===== src/rtl/aes_uart_tx_sched_if.sv =====
// Handshake bundle between the TX scheduler, its two byte/block sources and the UART transmitter.
interface aes_uart_tx_sched_if;
  logic [7:0]   plain_tdata;
  logic         plain_tvalid;
  logic         plain_tready;
  logic [127:0] enc_tdata;
  logic         enc_tvalid;
  logic         enc_tready;
  logic [7:0]   tx_tdata;
  logic         tx_tvalid;
  logic         tx_tready;
  logic         tx_idle;

  modport master (
    output plain_tdata, plain_tvalid, enc_tdata, enc_tvalid, tx_tready, tx_idle,
    input  plain_tready, enc_tready, tx_tdata, tx_tvalid
  );

  modport slave (
    input  plain_tdata, plain_tvalid, enc_tdata, enc_tvalid, tx_tready, tx_idle,
    output plain_tready, enc_tready, tx_tdata, tx_tvalid
  );
endinterface


===== src/rtl/aes_uart_tx_sched.sv =====
// Shares the UART byte transmitter between plaintext bursts and atomic 16-byte ciphertext
// blocks, and produces the TXE/TC/BUSY/ERE status bits.
module aes_uart_tx_sched #(
  parameter int unsigned PLAIN_BURST = 16
) (
  input  logic                      clk,
  input  logic                      rst_n,
  input  logic                      aue_i,
  input  logic                      te_i,
  input  logic                      ee_i,
  input  logic                      tc_clr_i,
  aes_uart_tx_sched_if.slave        bus,
  output logic                      txe_o,
  output logic                      tc_o,
  output logic                      busy_o,
  output logic                      ere_o
);

  typedef enum logic [1:0] {StIdle, StCiph, StPlain} state_e;

  localparam logic [7:0] BurstMax = 8'(PLAIN_BURST);

  state_e       state_q, state_d;
  // Byte 0 of a block goes straight to tx_tdata, so only bytes 1..15 are kept here.
  logic [119:0] shift_q, shift_d;
  logic [3:0]   byte_cnt_q, byte_cnt_d;
  logic [7:0]   burst_cnt_q, burst_cnt_d;
  logic         last_ciph_q, last_ciph_d;
  logic [7:0]   tx_tdata_q, tx_tdata_d;
  logic         tx_tvalid_q, tx_tvalid_d;
  logic         tc_q, tc_d;

  logic req_c, req_p, grant_c, grant_p, tx_fire, plain_rdy, enc_rdy, tc_set;

  always_comb begin
    req_c       = aue_i & te_i & ee_i & bus.enc_tvalid;
    req_p       = aue_i & te_i & bus.plain_tvalid;
    tx_fire     = tx_tvalid_q & bus.tx_tready;
    state_d     = state_q;
    shift_d     = shift_q;
    byte_cnt_d  = byte_cnt_q;
    burst_cnt_d = burst_cnt_q;
    last_ciph_d = last_ciph_q;
    tx_tdata_d  = tx_tdata_q;
    tx_tvalid_d = tx_tvalid_q & ~tx_fire;
    grant_c     = 1'b0;
    grant_p     = 1'b0;
    enc_rdy     = 1'b0;
    plain_rdy   = 1'b0;

    unique case (state_q)
      StIdle: begin
        if (!tx_tvalid_q) begin
          grant_c = req_c & (~req_p | ~last_ciph_q);
          grant_p = req_p & ~grant_c;
          enc_rdy = grant_c;
          if (grant_c) begin
            shift_d     = bus.enc_tdata[119:0];
            tx_tdata_d  = bus.enc_tdata[127:120];
            tx_tvalid_d = 1'b1;
            byte_cnt_d  = 4'd0;
            last_ciph_d = 1'b1;
            state_d     = StCiph;
          end else if (grant_p) begin
            burst_cnt_d = 8'd0;
            last_ciph_d = 1'b0;
            state_d     = StPlain;
          end
        end
      end
      StCiph: begin
        if (tx_fire) begin
          shift_d    = {shift_q[111:0], 8'h00};
          tx_tdata_d = shift_q[119:112];
          byte_cnt_d = byte_cnt_q + 4'd1;
          if (byte_cnt_q == 4'd15) begin
            state_d = StIdle;
          end else begin
            tx_tvalid_d = 1'b1;
          end
        end
      end
      StPlain: begin
        plain_rdy = (~tx_tvalid_q | bus.tx_tready) & aue_i & te_i;
        if (plain_rdy && bus.plain_tvalid) begin
          tx_tdata_d  = bus.plain_tdata;
          tx_tvalid_d = 1'b1;
          burst_cnt_d = burst_cnt_q + 8'd1;
          if (burst_cnt_d == BurstMax) state_d = StIdle;
        end else if (plain_rdy || !te_i) begin
          // Source ran dry, or transmit was disabled: any held byte drains from idle.
          state_d = StIdle;
        end
      end
      default: state_d = StIdle;
    endcase

    if (!aue_i) begin
      state_d     = StIdle;
      tx_tvalid_d = 1'b0;
      byte_cnt_d  = 4'd0;
      burst_cnt_d = 8'd0;
    end

    tc_set = (state_q == StIdle) & ~tx_tvalid_q & bus.tx_idle & ~req_c & ~req_p;
    tc_d   = tc_set | (tc_q & ~tc_clr_i & ~grant_c & ~grant_p);
  end

  always_ff @(posedge clk or negedge rst_n) begin
    if (!rst_n) begin
      state_q     <= StIdle;
      shift_q     <= '0;
      byte_cnt_q  <= '0;
      burst_cnt_q <= '0;
      last_ciph_q <= 1'b0;
      tx_tdata_q  <= '0;
      tx_tvalid_q <= 1'b0;
      tc_q        <= 1'b1;
    end else begin
      state_q     <= state_d;
      shift_q     <= shift_d;
      byte_cnt_q  <= byte_cnt_d;
      burst_cnt_q <= burst_cnt_d;
      last_ciph_q <= last_ciph_d;
      tx_tdata_q  <= tx_tdata_d;
      tx_tvalid_q <= tx_tvalid_d;
      tc_q        <= tc_d;
    end
  end

  assign bus.enc_tready   = enc_rdy;
  assign bus.plain_tready = plain_rdy;
  assign bus.tx_tdata     = tx_tdata_q;
  assign bus.tx_tvalid    = tx_tvalid_q;

  assign txe_o  = ~tx_tvalid_q;
  assign tc_o   = tc_q;
  assign busy_o = (state_q != StIdle) | tx_tvalid_q | ~bus.tx_idle;
  assign ere_o  = aue_i & te_i & ee_i & (state_q == StIdle) & ~tx_tvalid_q;

endmodule


===== src/flat_wrapper.sv =====
// flat-port wrapper written by rule: the top's interface ports become plain ports
module aes_uart_tx_sched_flat 
#(
  parameter int unsigned PLAIN_BURST = 16
)
  (clk, rst_n, aue_i, te_i, ee_i, tc_clr_i, txe_o, tc_o, busy_o, ere_o, bus_plain_tdata, bus_plain_tvalid, bus_enc_tdata, bus_enc_tvalid, bus_tx_tready, bus_tx_idle, bus_plain_tready, bus_enc_tready, bus_tx_tdata, bus_tx_tvalid);
  aes_uart_tx_sched_if bus_i ();
  input  logic clk;
  input  logic rst_n;
  input  logic aue_i;
  input  logic te_i;
  input  logic ee_i;
  input  logic tc_clr_i;
  output logic txe_o;
  output logic tc_o;
  output logic busy_o;
  output logic ere_o;
  input wire logic [$bits(bus_i.plain_tdata)-1:0] bus_plain_tdata;
  input wire logic [$bits(bus_i.plain_tvalid)-1:0] bus_plain_tvalid;
  input wire logic [$bits(bus_i.enc_tdata)-1:0] bus_enc_tdata;
  input wire logic [$bits(bus_i.enc_tvalid)-1:0] bus_enc_tvalid;
  input wire logic [$bits(bus_i.tx_tready)-1:0] bus_tx_tready;
  input wire logic [$bits(bus_i.tx_idle)-1:0] bus_tx_idle;
  output wire logic [$bits(bus_i.plain_tready)-1:0] bus_plain_tready;
  output wire logic [$bits(bus_i.enc_tready)-1:0] bus_enc_tready;
  output wire logic [$bits(bus_i.tx_tdata)-1:0] bus_tx_tdata;
  output wire logic [$bits(bus_i.tx_tvalid)-1:0] bus_tx_tvalid;
  assign bus_i.plain_tdata = bus_plain_tdata;
  assign bus_i.plain_tvalid = bus_plain_tvalid;
  assign bus_i.enc_tdata = bus_enc_tdata;
  assign bus_i.enc_tvalid = bus_enc_tvalid;
  assign bus_i.tx_tready = bus_tx_tready;
  assign bus_i.tx_idle = bus_tx_idle;
  assign bus_plain_tready = bus_i.plain_tready;
  assign bus_enc_tready = bus_i.enc_tready;
  assign bus_tx_tdata = bus_i.tx_tdata;
  assign bus_tx_tvalid = bus_i.tx_tvalid;
  aes_uart_tx_sched #(.PLAIN_BURST(PLAIN_BURST)) u_core (.clk(clk), .rst_n(rst_n), .aue_i(aue_i), .te_i(te_i), .ee_i(ee_i), .tc_clr_i(tc_clr_i), .bus(bus_i), .txe_o(txe_o), .tc_o(tc_o), .busy_o(busy_o), .ere_o(ere_o));
endmodule

===== config.mk =====
export PLATFORM = ihp-sg13g2
export DESIGN_NAME = aes_uart_tx_sched_flat
export DESIGN_NICKNAME = d
export VERILOG_FILES = /design/src/rtl/aes_uart_tx_sched_if.sv /design/src/rtl/aes_uart_tx_sched.sv /design/src/flat_wrapper.sv
export SDC_FILE = /design/constraint.sdc
export NUM_CORES = 1
export LEC_CHECK = 0
export BUFFER_PORTS_ARGS = -buffer_cell sg13g2_buf_2
export CAP_MARGIN = 5
export CORE_MARGIN = 25
export CORE_UTILIZATION = 25
export DETAILED_ROUTE_END_ITERATION = 8
export GPL_TIMING_DRIVEN = 0
export PLACE_DENSITY = 0.47
export SLEW_MARGIN = 20
export SYNTH_ARGS = -nofsm -noshare
export SYNTH_HDL_FRONTEND = slang
export SYNTH_SLANG_ARGS = --single-unit

===== constraint.sdc =====
create_clock -name clk -period 2.3 [get_ports clk]
set_input_delay 0.46 -clock clk [delete_from_list [all_inputs] [get_ports clk]]
set_output_delay 0.46 -clock clk [all_outputs]
set_load 0.1 [all_outputs]

==> results of run 1 <==
-- metal layers --
metal   GRT usage  vias up  wire [µm]
Metal5          0        -          0
Metal4          0        0        231
Metal3      0.101       57      17100
Metal2      0.146     3193      19600
Metal1          -     3589          -
-- synthesized netlist by cell type (all sizes together) --
master  instances  area share
o21ai         138       0.092
or3             3      0.0029
nor4            2      0.0016
nor2           14      0.0075
nand2         132       0.071
or2             1     0.00067
nand3          11      0.0074
nor2b         118       0.079
and4            3      0.0032
a22oi           3      0.0024
nand4           4      0.0032
a21o            2      0.0019
nand3b          2      0.0019
dfrbpq        145        0.52
a21oi         135       0.090
and2            5      0.0033
nand2b         22       0.015
nor3           12      0.0091
inv            14      0.0056
buf            67       0.056
mux2           17       0.023
-- power by group --
group	internal, mW	switching, mW	total (mW)
Sequential	4.32	0.253	4.57
Clock	2.08	0.955	3.04
Combinational	0.395	0.663	1.06
Total	6.79	1.87	8.67
-- kinds of logic (layout without fill, tap and decap cells) --
logic type | after synthesis | after routing | synth area share
AO/OA/AOI/OAI | 278 | 278 | 0.187
buffers and inverters | 81 | 389 | 0.0614
multiplexers | 17 | 17 | 0.0227
AND/OR/NAND/NOR | 329 | 329 | 0.206
flip-flops | 145 | 145 | 0.524
-- metrics by stage --
stage	instance area, µm²	hold slack [ns]	power [mW]	util
global route	17200	0.207	9.02	0.321
CTS	17200	0.240	8.73	0.321
detailed placement	15600	0.276	5.67	0.292
global placement	15000	0.272	5.64	0.280
floorplan	13600	0.263	5.21	-
finish	17200	0.259	8.67	0.321
-- repair_timing --
| action | CTS | global route |
|---|---|---|
| setup buffers | 0 | 0 |
| hold buffers | 0 | 0 |
| endpoints found under the hold margin | 0 | 0 |
| endpoints found under the setup margin | 1 | 22 |
| pin swaps | 0 | 0 |
| resized for setup | 1 | 1 |
| gates cloned | 0 | 0 |
-- cell type report --
| cell class | instances | area (µm²) | share of cell area |
|---|---|---|---|
| buffer | 67 | 757 | 0.0439 |
| timing repair buffer | 244 | 2060 | 0.120 |
| inverter | 14 | 76.2 | 0.00443 |
| multi-input combinational | 624 | 5630 | 0.327 |
| clock inverter | 15 | 81.6 | 0.00474 |
| clock buffer | 49 | 1500 | 0.0874 |
| sequential | 145 | 7100 | 0.413 |
-- sequential cells by signal, indices dropped and copies added (netlist names) --
name,cells
u_core.burst_cnt_q,8
u_core.bus.tx_tdata,8
u_core.bus.tx_tvalid,1
u_core.byte_cnt_q,4
u_core.last_ciph_q,1
u_core.shift_q,120
u_core.state_q,2
u_core.tc_o,1
-- how the worst max path moves through the flow --
stage / start / endpoint / slack (ns)
after detailed placement: bus_plain_tvalid / u_core.shift_q[109] / -0.06
after global placement: rst_n / u_core.shift_q[45] / -0.41
final: u_core.state_q[0] / busy_o / 0.25
after CTS: u_core.state_q[0] / busy_o / 0.06
after global routing: u_core.bus.tx_tvalid / u_core.shift_q[114] / 0.04
after floorplan: u_core.bus.tx_tvalid / ere_o / 0.20
-- worst max-delay path: stages (launching register included) --
cell and delay (ns):
dfrbpq_1 0.16, buf_4 0.08, buf_8 0.07, buf_2 0.14, buf_2 0.12, buf_2 0.18, nor3_1 0.15, nand2_1 0.10
buf_2 0.21
==> flow_summary.ini, run 1 <==
[status]
status = finished with violations
violations = fanout limit

[min_path]
hold_depth = 3
hp-start = bus_enc_tdata[2]
hold_path.class = in2reg
whs_endpoint = u_core.shift_q[2]

[timing]
tns_ns = 0
slew_headroom = 0.855
maxSlewViolCount = 0
finalSetupViolCount = 0
fin_crit_ns = 2.05
clock.fmax_ghz = 0.487
drv_fanout = 1
finalCritPeriodShare = 0.892
max_slew.worst_pin.slew_ns = 0.364
clock_skew_ns = 0.0110
rsz0062_at_grt = false
hold_viol_final = 0
setup_ws_ns = 0.248

[yosys]
syn_nets = 996
netlist_area_mm2 = 0.0136
ys_seq_area_frac = 0.524
synth-seq-cells = 145
synth_cell_type_count = 28
syn_inst = 850
synth.avg_cell_area_um2 = 16.0
yosys_warnings = 1

[power]
power_leakage_nw = 2360
vdd_drop_max_mv = 4.55
power_density_mw_per_mm2 = 503

[cells_and_area]
nets = 1291
drive_above_1_share = 0.221
area_growth_pct = 26.9
final_common_cell = buf_2
num_antenna_cells = 0
num-fill-cells = 3613
fin_cells = 1158
final_cell_mix = buf_2 (176), dfrbpq_1 (145), o21ai_1 (138)

[clocking]
root_buffer = buf_8
clock_path_buffers = 3
cts_max_level = 5
cts_buffers = 49
cts_tree = built
worstSkewPairLatency_ns = 0.38
clk_pin_slew_worst_paths_ns = 0.03
clock-sinks = 145

[global_routing]
grt_pass1_wl_um = 54800
grt-ovfl-total = 0
grt_max_degree = 17
antenna_found_initial = 0
grt_pass1_vias = 7589
grtUsageTotal = 0.0607

[drt]
wl_per_cell_um = 31.9
drcViolationCount = 0
drtIter0Drc = 271
vias = 6839
wirelength_um = 36900
vias_per_cell = 5.91
antenna_left = 0
firstDrtPassIters = 4

[placed_design]
io_buffers = 159
pre_cts_ws_ns = -0.0649
dp.cells = 1094
gp_congestion = 0.538
dpl.hpwl_um = 29400

[worst_setup_path]
criticalPathCategory = reg2out
cp_max_fo = 8
cp.arrival_ns = 1.59
r2r-end = u_core.shift_q[96]
r2r-start = u_core.state_q[0]
r2r_setup_slack_ns = 0.27
startpoint_type = flop
cp-end-kind = primary output
critPathRequiredTime_ns = 1.84
reg2regPathDepth = 11

[floorplanning]
initial_core_util = 0.253
nWellTaps = 0
core_area_mm2 = 0.0536
io_pins = 161
row_count = 61
fp.dieH_um = 283
die_width_um = 283
die_area_mm2 = 0.0801

[run]
max-cap-violations = 0
No activity file was read; power rests on OpenSTA's default activity.
==> run 2, diff against run 1 <==
RECOVER_POWER = 25   (was not set)
clock period = 2.5 ns   (was 2.3 ns; I/O delays follow)
==> flow_summary.ini, run 2 (synthesis gave the netlist of run 1 again) <==
[clocking]
cts_max_level = 5
cts_tree = built
cts_hold_buf = 0
cts_resized = 0
clock_path_buffers = 3
cts_buffers = 49
clock-sinks = 145
post-cts-setup-buffers = 0
worstSkewPairLatency_ns = 0.38
root_buffer = buf_8
clk_pin_slew_worst_paths_ns = 0.03

[timing]
maxSlewViolCount = 0
clock.fmax_ghz = 0.460
drv_fanout = 1
hold_ws_ns = 0.279
finalSetupViolCount = 0
hold_viol_final = 0
finalCritPeriodShare = 0.870
clock_skew_ns = 0.0108
max_slew.worst_pin.slew_ns = 0.366
fin_crit_ns = 2.18
tns_ns = 0
slew_headroom = 0.854
rsz0062_at_grt = false

[cells_and_area]
final_cell_mix = buf_2 (174), dfrbpq_1 (145), o21ai_1 (138)
final_common_cell = buf_2
num-fill-cells = 3612
drive_above_1_share = 0.218
design_area_mm2 = 0.0172
largest_reg_flops = 120
area_growth_pct = 26.8
nets = 1291
regMostFlops = u_core.shift_q
num_antenna_cells = 0

[drt]
vias = 6851
drcViolationCount = 0
antenna_left = 0
wirelength_um = 36900
drtIter0Drc = 280
firstDrtPassIters = 4
wl_per_cell_um = 31.9
vias_per_cell = 5.92

[global_routing]
grt-ovfl-total = 0
grt_pass1_vias = 7589
grtUsageTotal = 0.0607
antenna_found_initial = 0
grt_pass1_wl_um = 54800
grt_max_degree = 17

[power]
power_density_mw_per_mm2 = 463
vdd_drop_max_mv = 4.19
power_leakage_nw = 2360
finalPower_mw = 7.97

[floorplanning]
core_area_mm2 = 0.0536
initial_core_util = 0.253
io_pins = 161
row_count = 61
fp.dieH_um = 283
die_width_um = 283
nWellTaps = 0
die_area_mm2 = 0.0801

[status]
violations = fanout limit
status = finished with violations

[placed_design]
io_buffers = 159
dpl.hpwl_um = 29400
gp_congestion = 0.538
dpl_cell_area_mm2 = 0.0156

[worst_setup_path]
cp.arrival_ns = 1.68
cp_max_fo = 8
cp-end-kind = primary output
startpoint_type = flop
critPathRequiredTime_ns = 2.00
criticalPathCategory = reg2out

[run]
max-cap-violations = 0

[min_path]
hold_path.class = reg2reg
[run 2: metrics by stage]
step                       util  setup WS [ns]  cells
after floorplan               -          0.358    850
after global placement    0.280         -0.246   1009
after detailed placement  0.292         0.0951   1094
after CTS                 0.321         0.0371   1158
after global routing      0.321          0.112   1158
final                     0.321          0.324   1158
[run 2: where the power goes]
part / switching [mW] / total (mW) / internal, mW
clock network: 0.879 / 2.80 / 1.92
registers: 0.233 / 4.20 / 3.97
logic: 0.609 / 0.973 / 0.363
[run 2: layout make-up]
class	instances	area, µm²	share of cell area
plain buffers	67	757	0.0440
flip-flops and latches	145	7100	0.413
clock buffers	49	1500	0.0874
inverters	14	76.2	0.00443
repair buffers	244	2060	0.120
multi-input cells	624	5620	0.327
clock inverters	15	81.6	0.00475
[run 2: critical path: stages, from the launching register on]
cell and delay, ns:
dfrbpq_1 0.17, buf_4 0.09, buf_8 0.07, buf_1 0.21
buf_2 0.16, buf_2 0.21, nor3_1 0.09, nand2_1 0.06
buf_2 0.22
[run 2: routing by layer]
layer / global-route usage / routed length [µm] / vias up
Metal1: - / - / 3587
Metal2: 0.146 / 19600 / 3191
Metal3: 0.101 / 17100 / 73
Metal4: 0 / 274 / 0
Metal5: 0 / 0 / -
[run 2: path summary, 6_finish.rpt]
path                                      end  slack, ns         startpoint  depth (start not counted)
hold / removal              u_core.shift_q[0]       0.28  u_core.shift_q[0]                          2
min in group asynchronous  u_core.shift_q[73]       0.66              rst_n                          3
hold reg to reg             u_core.shift_q[0]       0.28  u_core.shift_q[0]                          2
setup / recovery                       busy_o       0.32  u_core.state_q[0]                          8
max in group asynchronous  u_core.shift_q[27]       1.28              rst_n                          5
setup reg to reg           u_core.shift_q[96]       0.39  u_core.state_q[0]                         11
==> run 3, diff against run 2 <==
CORE_UTILIZATION = 34   (was 25)
PLACE_DENSITY = 0.59   (was 0.47)
==> flow_summary.ini, run 3 (synthesis gave the netlist of run 1 again) <==
[status]
status = finished with violations
violations = fanout limit

[worst_setup_path]
critPathRequiredTime_ns = 2.00
cp_max_fo = 8
r2r_setup_slack_ns = 0.41
criticalPathCategory = reg2out
startpoint_type = flop
cp.arrival_ns = 1.77
r2r-end = u_core.shift_q[102]
cp-end-kind = primary output
reg2regPathDepth = 11
r2r-start = u_core.state_q[0]

[placed_design]
io_buffers = 159
gp_congestion = 0.550
dpl.hpwl_um = 26900
dpl_cell_area_mm2 = 0.0156

[drt]
wirelength_um = 33900
antenna_left = 0
drcViolationCount = 0
vias_per_cell = 5.85
wl_per_cell_um = 29.2
drtIter0Drc = 335
firstDrtPassIters = 4
vias = 6790

[clocking]
cts_hold_buf = 0
cts_max_level = 5
clock_path_buffers = 3
post-cts-setup-buffers = 0
root_buffer = buf_8
worstSkewPairLatency_ns = 0.38
cts_buffers = 49
clock-sinks = 145
cts_tree = built
clk_pin_slew_worst_paths_ns = 0.02
cts_resized = 0

[power]
p_int_mw = 6.25
power_frac_comb = 0.122
seq_power_share = 0.529
p_clk_frac = 0.349
power_density_mw_per_mm2 = 461
power_leakage_nw = 1490
swShare = 0.212
p_sw_mw = 1.68
vdd_drop_max_mv = 10.8

[timing]
finalSetupViolCount = 0
fin_crit_ns = 2.27
hold_viol_final = 0
maxSlewViolCount = 0
clock.fmax_ghz = 0.441
finalCritPeriodShare = 0.906
clock_skew_ns = 0.0204
max_slew.worst_pin.slew_ns = 0.316
tns_ns = 0
slew_headroom = 0.874
drv_fanout = 1
rsz0062_at_grt = false

[floorplanning]
fp.dieH_um = 250
initial_core_util = 0.347
io_pins = 161
row_count = 52
core_area_mm2 = 0.0392
die_width_um = 250
nWellTaps = 0
die_area_mm2 = 0.0624

[cells_and_area]
drive_above_1_share = 0.217
regMostFlops = u_core.shift_q
multiInputGateArea_mm2 = 0.00562
num-fill-cells = 2393
nets = 1293
num_antenna_cells = 0
design_area_mm2 = 0.0172
regArea_mm2 = 0.00710
final_cell_mix = buf_2 (174), dfrbpq_1 (145), o21ai_1 (138)
largest_reg_flops = 120
final_common_cell = buf_2
area_growth_pct = 26.9

[global_routing]
grt_pass1_wl_um = 51400
grt_max_degree = 17
grt_pass1_vias = 7338
grtUsageTotal = 0.0727
antenna_found_initial = 0
grt-ovfl-total = 0

[min_path]
hold_depth = 2
hold_path.class = reg2reg
whs_endpoint = u_core.shift_q[61]
hp-start = u_core.shift_q[61]

[run]
max-cap-violations = 0
==> run 3: changes by cell type in the layout (fill, tap and decap cells not counted), sizes merged <==
| cell | delta |
|---|---|
| buf | +2 |
==> run 3: layout make-up <==
| cell class | instances | area share |
|---|---|---|
| flip-flops and latches | 145 | 0.413 |
| repair buffers | 246 | 0.120 |
| plain buffers | 67 | 0.0439 |
| multi-input cells | 624 | 0.326 |
| clock buffers | 49 | 0.0874 |
| inverters | 14 | 0.00443 |
| clock inverters | 15 | 0.00474 |
==> run 3: metal layers <==
metal | vias up | GRT usage | wire, µm
Metal1 | 3592 | - | -
Metal2 | 3121 | 0.178 | 17900
Metal3 | 77 | 0.118 | 15400
Metal4 | 0 | 0.000348 | 556
Metal5 | - | 0 | 0
==> run 3: worst max-delay path, stage by stage (launching register included) <==
cell and delay (ns):
dfrbpq_1 0.17, buf_4 0.10, buf_8 0.07, buf_1 0.20, buf_2 0.15, buf_1 0.27
nor3_1 0.12, nand2_1 0.08, buf_2 0.23
==> run 3: worst max path at each step <==
stage / startpoint / end / slack (ns) / cells past startpoint
after floorplan: u_core.bus.tx_tvalid / ere_o / 0.36 / 3
after global placement: rst_n / u_core.shift_q[48] / -0.14 / 1
after detailed placement: te_i / u_core.shift_q[96] / 0.20 / 12
after CTS: u_core.state_q[0] / busy_o / 0.17 / 8
after global routing: u_core.state_q[0] / busy_o / 0.02 / 8
final: u_core.state_q[0] / busy_o / 0.23 / 8
==> run 3: stage by stage <==
step           utilization  power (mW)  std cells  hold WS (ns)  setup WS (ns)
2_1_floorplan            -        4.79        850         0.263          0.358
3_3_place_gp         0.383        5.14       1009         0.273         -0.136
3_5_place_dp         0.399        5.19       1096         0.277          0.204
4_1_cts              0.440        7.97       1160         0.283          0.169
5_1_grt              0.440        8.24       1160         0.282         0.0197
6_report             0.440        7.93       1160         0.280          0.234
==> run 3: power by group through the flow <==
stage,combinational (mW),clock [mW],sequential (mW)
2_1_floorplan,0.484,0,4.31
3_3_place_gp,0.920,0,4.22
3_5_place_dp,0.969,0,4.22
4_1_cts,0.976,2.79,4.20
5_1_grt,1.08,2.92,4.24
6_report,0.969,2.77,4.19
